<file path="src/rtl/mshr_file.sv">
// Line-based miss status holding registers: merges misses per line, issues one fill per line, replays targets in order.
// Latency: fill request visible the cycle after allocation; replay starts the cycle after fill return, one target per cycle.
// Backpressure: req_ready_o drops on flush, full file, full target list, replaying/filling/squashed line; replay holds while rep_ready_i=0.
//
// Ports:
//   clk_i, rst_ni                         clock, async active-low reset
//   flush_i                               pipeline flush
//   req_*                                 miss request from the LSU (valid/ready)
//   mem_req_*                             line fill request to the next level (valid/ready, per-entry id)
//   fill_valid_i, fill_id_i               fill return, always absorbed
//   rep_*                                 replayed targets to the LSU (valid/ready)
//   full_o                                no FREE entry
module mshr_file #(
  parameter int NUM_ENTRIES = 4,
  parameter int MAX_TARGETS = 4,
  parameter int LINE_BYTES  = 16,
  parameter int ROB_ENTRIES = 32,
  parameter int ROB_IDX_W   = $clog2(ROB_ENTRIES),
  localparam int OFF_W = $clog2(LINE_BYTES),
  localparam int ID_W  = $clog2(NUM_ENTRIES),
  localparam int CNT_W = $clog2(MAX_TARGETS + 1),
  localparam int TI_W  = (MAX_TARGETS > 1) ? $clog2(MAX_TARGETS) : 1,
  localparam int LA_W  = 32 - OFF_W
) (
  input  logic                 clk_i,
  input  logic                 rst_ni,
  input  logic                 flush_i,
  input  logic                 req_valid_i,
  output logic                 req_ready_o,
  input  logic                 req_is_store_i,
  input  logic [31:0]          req_addr_i,
  input  logic [31:0]          req_data_i,
  input  logic [ROB_IDX_W-1:0] req_rob_idx_i,
  output logic                 mem_req_valid_o,
  input  logic                 mem_req_ready_i,
  output logic [31:0]          mem_req_addr_o,
  output logic [ID_W-1:0]      mem_req_id_o,
  input  logic                 fill_valid_i,
  input  logic [ID_W-1:0]      fill_id_i,
  output logic                 rep_valid_o,
  input  logic                 rep_ready_i,
  output logic                 rep_is_store_o,
  output logic [ROB_IDX_W-1:0] rep_rob_idx_o,
  output logic [OFF_W-1:0]     rep_offset_o,
  output logic [31:0]          rep_data_o,
  output logic                 full_o
);

  typedef enum logic [1:0] {S_FREE, S_WAIT_ISSUE, S_WAIT_FILL, S_REPLAY} state_e;

  state_e           state_q [NUM_ENTRIES];
  state_e           state_d [NUM_ENTRIES];
  logic [CNT_W-1:0] cnt_q   [NUM_ENTRIES];
  logic [CNT_W-1:0] cnt_d   [NUM_ENTRIES];
  logic [TI_W-1:0]  head_q  [NUM_ENTRIES];
  logic [TI_W-1:0]  head_d  [NUM_ENTRIES];
  logic             sq_q    [NUM_ENTRIES];
  logic             sq_d    [NUM_ENTRIES];
  logic [LA_W-1:0]  line_q  [NUM_ENTRIES];

  logic                 tgt_store_q [NUM_ENTRIES][MAX_TARGETS];
  logic [ROB_IDX_W-1:0] tgt_rob_q   [NUM_ENTRIES][MAX_TARGETS];
  logic [OFF_W-1:0]     tgt_off_q   [NUM_ENTRIES][MAX_TARGETS];
  logic [31:0]          tgt_data_q  [NUM_ENTRIES][MAX_TARGETS];

  // Replay stays on one entry while the LSU stalls, even if a lower entry starts replaying.
  logic            rep_lock_q;
  logic [ID_W-1:0] rep_lock_idx_q;

  logic [LA_W-1:0] req_line;
  logic            match_hit, free_hit, issue_hit, rep_hit;
  logic [ID_W-1:0] match_idx, free_idx, issue_idx, rep_low, rep_idx;
  logic            merge_ok, accept, alloc, merge, mem_hs, rep_hs;
  logic [ID_W-1:0] wr_e;
  logic [TI_W-1:0] wr_t;

  assign req_line = req_addr_i[31:OFF_W];

  // Descending scan so the lowest index wins each search.
  always_comb begin
    match_hit = 1'b0; match_idx = '0;
    free_hit  = 1'b0; free_idx  = '0;
    issue_hit = 1'b0; issue_idx = '0;
    rep_hit   = 1'b0; rep_low   = '0;
    for (int e = NUM_ENTRIES - 1; e >= 0; e--) begin
      if (state_q[e] != S_FREE && line_q[e] == req_line) begin
        match_hit = 1'b1; match_idx = ID_W'(e);
      end
      if (state_q[e] == S_FREE)       begin free_hit  = 1'b1; free_idx  = ID_W'(e); end
      if (state_q[e] == S_WAIT_ISSUE) begin issue_hit = 1'b1; issue_idx = ID_W'(e); end
      if (state_q[e] == S_REPLAY)     begin rep_hit   = 1'b1; rep_low   = ID_W'(e); end
    end
  end

  // A squashed entry still owns its line until the fill returns, so it accepts no targets.
  assign merge_ok = (state_q[match_idx] == S_WAIT_ISSUE || state_q[match_idx] == S_WAIT_FILL)
                    && !sq_q[match_idx]
                    && (cnt_q[match_idx] < CNT_W'(MAX_TARGETS))
                    && !(fill_valid_i && fill_id_i == match_idx);

  assign req_ready_o = rst_ni && !flush_i && (match_hit ? merge_ok : free_hit);
  assign accept      = req_valid_i && req_ready_o;
  assign alloc       = accept && !match_hit;
  assign merge       = accept && match_hit;

  // Withdrawing the request during flush keeps memory from accepting a line the flush just freed.
  assign mem_req_valid_o = issue_hit && !flush_i;
  assign mem_req_addr_o  = mem_req_valid_o ? {line_q[issue_idx], OFF_W'(0)} : 32'd0;
  assign mem_req_id_o    = mem_req_valid_o ? issue_idx : '0;
  assign mem_hs          = mem_req_valid_o && mem_req_ready_i;

  assign rep_idx        = rep_lock_q ? rep_lock_idx_q : rep_low;
  assign rep_valid_o    = (rep_lock_q || rep_hit) && !flush_i;
  assign rep_hs         = rep_valid_o && rep_ready_i;
  assign rep_is_store_o = rep_valid_o && tgt_store_q[rep_idx][head_q[rep_idx]];
  assign rep_rob_idx_o  = rep_valid_o ? tgt_rob_q[rep_idx][head_q[rep_idx]]  : '0;
  assign rep_offset_o   = rep_valid_o ? tgt_off_q[rep_idx][head_q[rep_idx]]  : '0;
  assign rep_data_o     = rep_valid_o ? tgt_data_q[rep_idx][head_q[rep_idx]] : 32'd0;

  assign full_o = !free_hit;

  always_comb begin
    for (int e = 0; e < NUM_ENTRIES; e++) begin
      state_d[e] = state_q[e];
      cnt_d[e]   = cnt_q[e];
      head_d[e]  = head_q[e];
      sq_d[e]    = sq_q[e];
      case (state_q[e])
        S_FREE: begin
          if (alloc && free_idx == ID_W'(e)) begin
            state_d[e] = S_WAIT_ISSUE;
            cnt_d[e]   = CNT_W'(1);
            head_d[e]  = '0;
            sq_d[e]    = 1'b0;
          end
        end
        S_WAIT_ISSUE: begin
          if (flush_i) begin
            state_d[e] = S_FREE;
            cnt_d[e]   = '0;
          end else begin
            if (mem_hs && issue_idx == ID_W'(e)) state_d[e] = S_WAIT_FILL;
            if (merge && match_idx == ID_W'(e))  cnt_d[e] = cnt_q[e] + CNT_W'(1);
          end
        end
        S_WAIT_FILL: begin
          if (fill_valid_i && fill_id_i == ID_W'(e)) begin
            // A flush landing with the fill still drops the targets.
            if (sq_q[e] || flush_i) begin
              state_d[e] = S_FREE;
              cnt_d[e]   = '0;
              sq_d[e]    = 1'b0;
            end else begin
              state_d[e] = S_REPLAY;
              head_d[e]  = '0;
            end
          end else if (flush_i) begin
            sq_d[e]  = 1'b1;
            cnt_d[e] = '0;
          end else if (merge && match_idx == ID_W'(e)) begin
            cnt_d[e] = cnt_q[e] + CNT_W'(1);
          end
        end
        S_REPLAY: begin
          if (flush_i) begin
            state_d[e] = S_FREE;
            cnt_d[e]   = '0;
          end else if (rep_hs && rep_idx == ID_W'(e)) begin
            if (head_q[e] == TI_W'(cnt_q[e] - CNT_W'(1))) begin
              state_d[e] = S_FREE;
              cnt_d[e]   = '0;
            end else begin
              head_d[e] = head_q[e] + TI_W'(1);
            end
          end
        end
        default: state_d[e] = S_FREE;
      endcase
    end
  end

  always_ff @(posedge clk_i or negedge rst_ni) begin
    if (!rst_ni) begin
      for (int e = 0; e < NUM_ENTRIES; e++) begin
        state_q[e] <= S_FREE;
        cnt_q[e]   <= '0;
        head_q[e]  <= '0;
        sq_q[e]    <= 1'b0;
        line_q[e]  <= '0;
      end
      rep_lock_q     <= 1'b0;
      rep_lock_idx_q <= '0;
    end else begin
      for (int e = 0; e < NUM_ENTRIES; e++) begin
        state_q[e] <= state_d[e];
        cnt_q[e]   <= cnt_d[e];
        head_q[e]  <= head_d[e];
        sq_q[e]    <= sq_d[e];
      end
      if (alloc) line_q[free_idx] <= req_line;
      rep_lock_q     <= rep_valid_o && !rep_ready_i;
      rep_lock_idx_q <= rep_idx;
    end
  end

  assign wr_e = match_hit ? match_idx : free_idx;
  assign wr_t = match_hit ? TI_W'(cnt_q[match_idx]) : '0;

  always_ff @(posedge clk_i) begin
    if (accept) begin
      tgt_store_q[wr_e][wr_t] <= req_is_store_i;
      tgt_rob_q[wr_e][wr_t]   <= req_rob_idx_i;
      tgt_off_q[wr_e][wr_t]   <= req_addr_i[OFF_W-1:0];
      tgt_data_q[wr_e][wr_t]  <= req_data_i;
    end
  end

endmodule

</file>
<file path="config.mk">
export PLATFORM = asap7
export DESIGN_NAME = mshr_file
export DESIGN_NICKNAME = d
export VERILOG_FILES = /design/src/rtl/mshr_file.sv
export SDC_FILE = /design/constraint.sdc
export NUM_CORES = 1
export LEC_CHECK = 0
export BUFFER_PORTS_ARGS = -buffer_cell BUFx2_ASAP7_75t_R
export CAP_MARGIN = 20
export CELL_PAD_IN_SITES_DETAIL_PLACEMENT = 2
export CELL_PAD_IN_SITES_GLOBAL_PLACEMENT = 2
export CORE_ASPECT_RATIO = 1.4
export CORE_MARGIN = 2
export CORE_UTILIZATION = 43
export CORNER = WC
export DETAILED_ROUTE_END_ITERATION = 10
export PLACE_DENSITY_LB_ADDON = 0.1
export SETUP_SLACK_MARGIN = 30.0
export SLEW_MARGIN = 25
export SYNTH_ARGS = -nofsm -noshare
export SYNTH_HDL_FRONTEND = slang
export SYNTH_SLANG_ARGS = --single-unit
</file>
<file path="constraint.sdc">
# times in ps, capacitances in fF
create_clock -name clk_i -period 1180 [get_ports clk_i]
set_input_delay 236 -clock clk_i [delete_from_list [all_inputs] [get_ports clk_i]]
set_output_delay 236 -clock clk_i [all_outputs]
set_load 2 [all_outputs]
</file>
==> metrics.yaml <==
gp_congestion: 0.611
die_area_um2: 1720
max-vdd-ir-drop_v: 0.00208
cts_root_buffer: "BUFx16f"
clk_pin_slew_ps: 22
port_buffers: 154
min_period_over_period: 0.957
end_kind: "output port"
hp-start: "cnt_q[2]$_DFFE_PN0P_"
synthDominantCellAreaShare: 0.325
synthCells: 4476
finClkSkew_ps: 14.0
critPathLaunch: "req_addr_i[20]"
yosys.area_share.simple: 0.220
drv_cap: 0
synth_most_common_cell: "DFFHQNx1"
relSlewSlack: 0.281
grt.total_usage: 0.118
setup_tns_ps: 0
area_growth_pct: 7.15
grt_use_m4: 0.0204
setup_viol: 0
synth_area_leaders: "DFFHQNx1 (32%), DFFASRHQNx1 (9.2%), NAND2x1 (9.0%)"
cts_tree: "built"
synth_area_um2: 603
detailed_place_hpwl_um: 12000
maxSlewViolCount: 0
grt_max_degree: 65
path_class: "in -> out"
rr_startpoint: "state_q[1]$_DFFE_PN0P_"
drive_gt1_frac: 0.326
clock_path_buffers: 3
worst_pin_slew_ps: 230
synthFlopType: "DFFHQNx1"
wl_um: 17500
worstPathRequired_ps: 944
yosys.area_share.adder: 0
synthArstFlopShare: 0.179
avgSynthCellArea_um2: 0.135
route.detailed.drc: 0
ys_seq_area_frac: 0.417
first_pass_iters: 4
vias: 42400
overflow: 0
arrival_ps: 893
use_m2: 0.249
clock.fmax_mhz: 886
clock_sinks: 819
critPathMaxFanout: 10
fillers: 8636
grt_busiest_layer: "M3"
clock_latency_ps: 128
synthXorXnorAreaFrac: 0.0179
synth_compound_area_frac: 0.283
grt_pass1_vias: 39600
power_leakage_nw: 8170
total_power_mw: 2.89
htreeDepth: 2
cts-buffers-inserted: 46
layout.cells.non_filler: 5052
die_w_um: 35.7
ant_nets: 0
core_um2: 1390
grtUsagem3: 0.272
layout.nets: 4688
hold_class: "reg -> reg"
holdBufCountCts: 0
m2_length_um: 6530
pwr_density_cell_nw_per_um2: 4470
start_util: 0.434
via_per_inst: 8.39
synth_warnings: 1
synth_seq_cells: 819
routedWlPerCell_um: 3.45
netlist-cell-type-count: 43
rsz0062_at_grt: "false"
crit_path_start_kind: "primary input"
initialDrtViolationCount: 844
yosys.area.top_type: "DFFHQNx1"
finalCriticalPeriod_ps: 1129
synth_comb_area_leader: "compound AO/OA/AOI/OAI gates"
place_inst: 4958
status: "finished, final reports clean"
std_cell_rows: 163
diodes: 0
synth_commonest_cells: "DFFHQNx1 (672), NAND2x1 (622), AO21x1 (538), OA21x2 (519), NOR2x1 (366)"
ios: 159
grt_pass1_wl_um: 25100
final_hold_viol_count: 0
die_y_um: 48.3
dr_wl_m3_um: 9440
dr_wl_m4_um: 982
==> cell type report <==
class / count / area (um^2) / area share
clock buffers: 67 / 22.5 / 0.0349
clock inverters: 16 / 2.03 / 0.00314
inverters: 119 / 5.37 / 0.00830
multi-input cells: 3120 / 314 / 0.486
flip-flops and latches: 819 / 252 / 0.389
well taps: 408 / 11.9 / 0.0184
tie cells: 151 / 6.60 / 0.0102
repair buffers: 351 / 32.1 / 0.0497
repair inverters: 1 / 0.0583 / 0.0000902
==> critical path, cell delays in order <==
cell and delay [ps]:
BUFx2 49, AND2x2 45, OR5x1 84, OR4x1 79, OR3x2 71, OR4x1 77
OA211x2 56, OA21x2 31, XNOR2x1 46, OA22x2 50, NOR2x1 25, BUFx2 39
==> path summary, 6_finish.rpt <==
path / end / slack (ps) / depth (start not counted)
min: cnt_q[2]$_DFFE_PN0P_ / 89 / 1
min in group asynchronous: line_q[109]$_DFFE_PN0P_ / 101 / 1
min reg2reg: cnt_q[2]$_DFFE_PN0P_ / 89 / 1
max in group asynchronous: state_q[2]$_DFFE_PN0P_ / 749 / 4
max reg2reg: tgt_data_q[0][101]$_DFFE_PP_ / 191 / 14
max: req_ready_o / 51 / 12
==> kinds of logic after synthesis <==
family / Yosys count
xor+xnor: 67
simple gates: 1473
compound gates: 1580
buf+inv: 535
flops: 819
other cells: 2
==> flip-flops by register name (all words and copies together) (netlist names) <==
name	flops
tgt_rob_q	80
tgt_store_q	16
state_q	8
cnt_q	12
rep_lock_q	1
tgt_data_q	512
tgt_off_q	64
line_q	112
sq_q	4
rep_lock_idx_q	2
head_q	8
==> cell usage in the layout (no fill, tap or decap), types with 61 or more instances in the layout <==
cell / Yosys / routed
NAND2x1: 622 / 620
NOR2x1: 366 / 366
AO21x1: 538 / 537
OA211x2: 156 / 156
AOI21x1: 93 / 93
OR3x1: 62 / 61
DFFHQNx1: 672 / 672
INVx1: 119 / 115
TIEHIx1: 1 / 147
OA21x2: 519 / 519
BUFx2: 346 / 230
OAI22x1: 139 / 139
DFFASRHQNx1: 147 / 147
OA222x2: 67 / 67
AND2x2: 213 / 213
==> per-stage QoR <==
| stage | util | instance area [um^2] | hold WS, ps | setup WS (ps) |
|---|---|---|---|---|
| final | 0.465 | 646 | 89.5 | 51.1 |
| after global routing | 0.465 | 646 | 91.6 | 30.5 |
| after CTS | 0.464 | 645 | 88.8 | 34.0 |
| after detailed placement | 0.446 | 620 | 90.1 | 14.7 |
| after global placement | 0.445 | 619 | 91.0 | 21.2 |
| after floorplan | - | 610 | 79.1 | 125 |
==> routing by layer <==
layer,vias to the layer above,share of wire
M1,15500,-
M2,25100,0.37
M3,1532,0.54
M4,214,0.056
M5,0,0.028
M6,0,0
M7,-,0
==> timing repair <==
action | CTS | global route
resized for setup | 4 | 13
pin swaps | 3 | 2
gates cloned | 1 | 0
endpoints found under the setup margin | 35 | 36
setup buffers | 3 | 0
==> power breakdown <==
group          switching (mW)  total [mW]  internal, mW
clock network           0.240       0.581         0.340
logic                   0.673        1.31         0.636
registers               0.143       0.993         0.848
(Power assumes the default switching activity.)
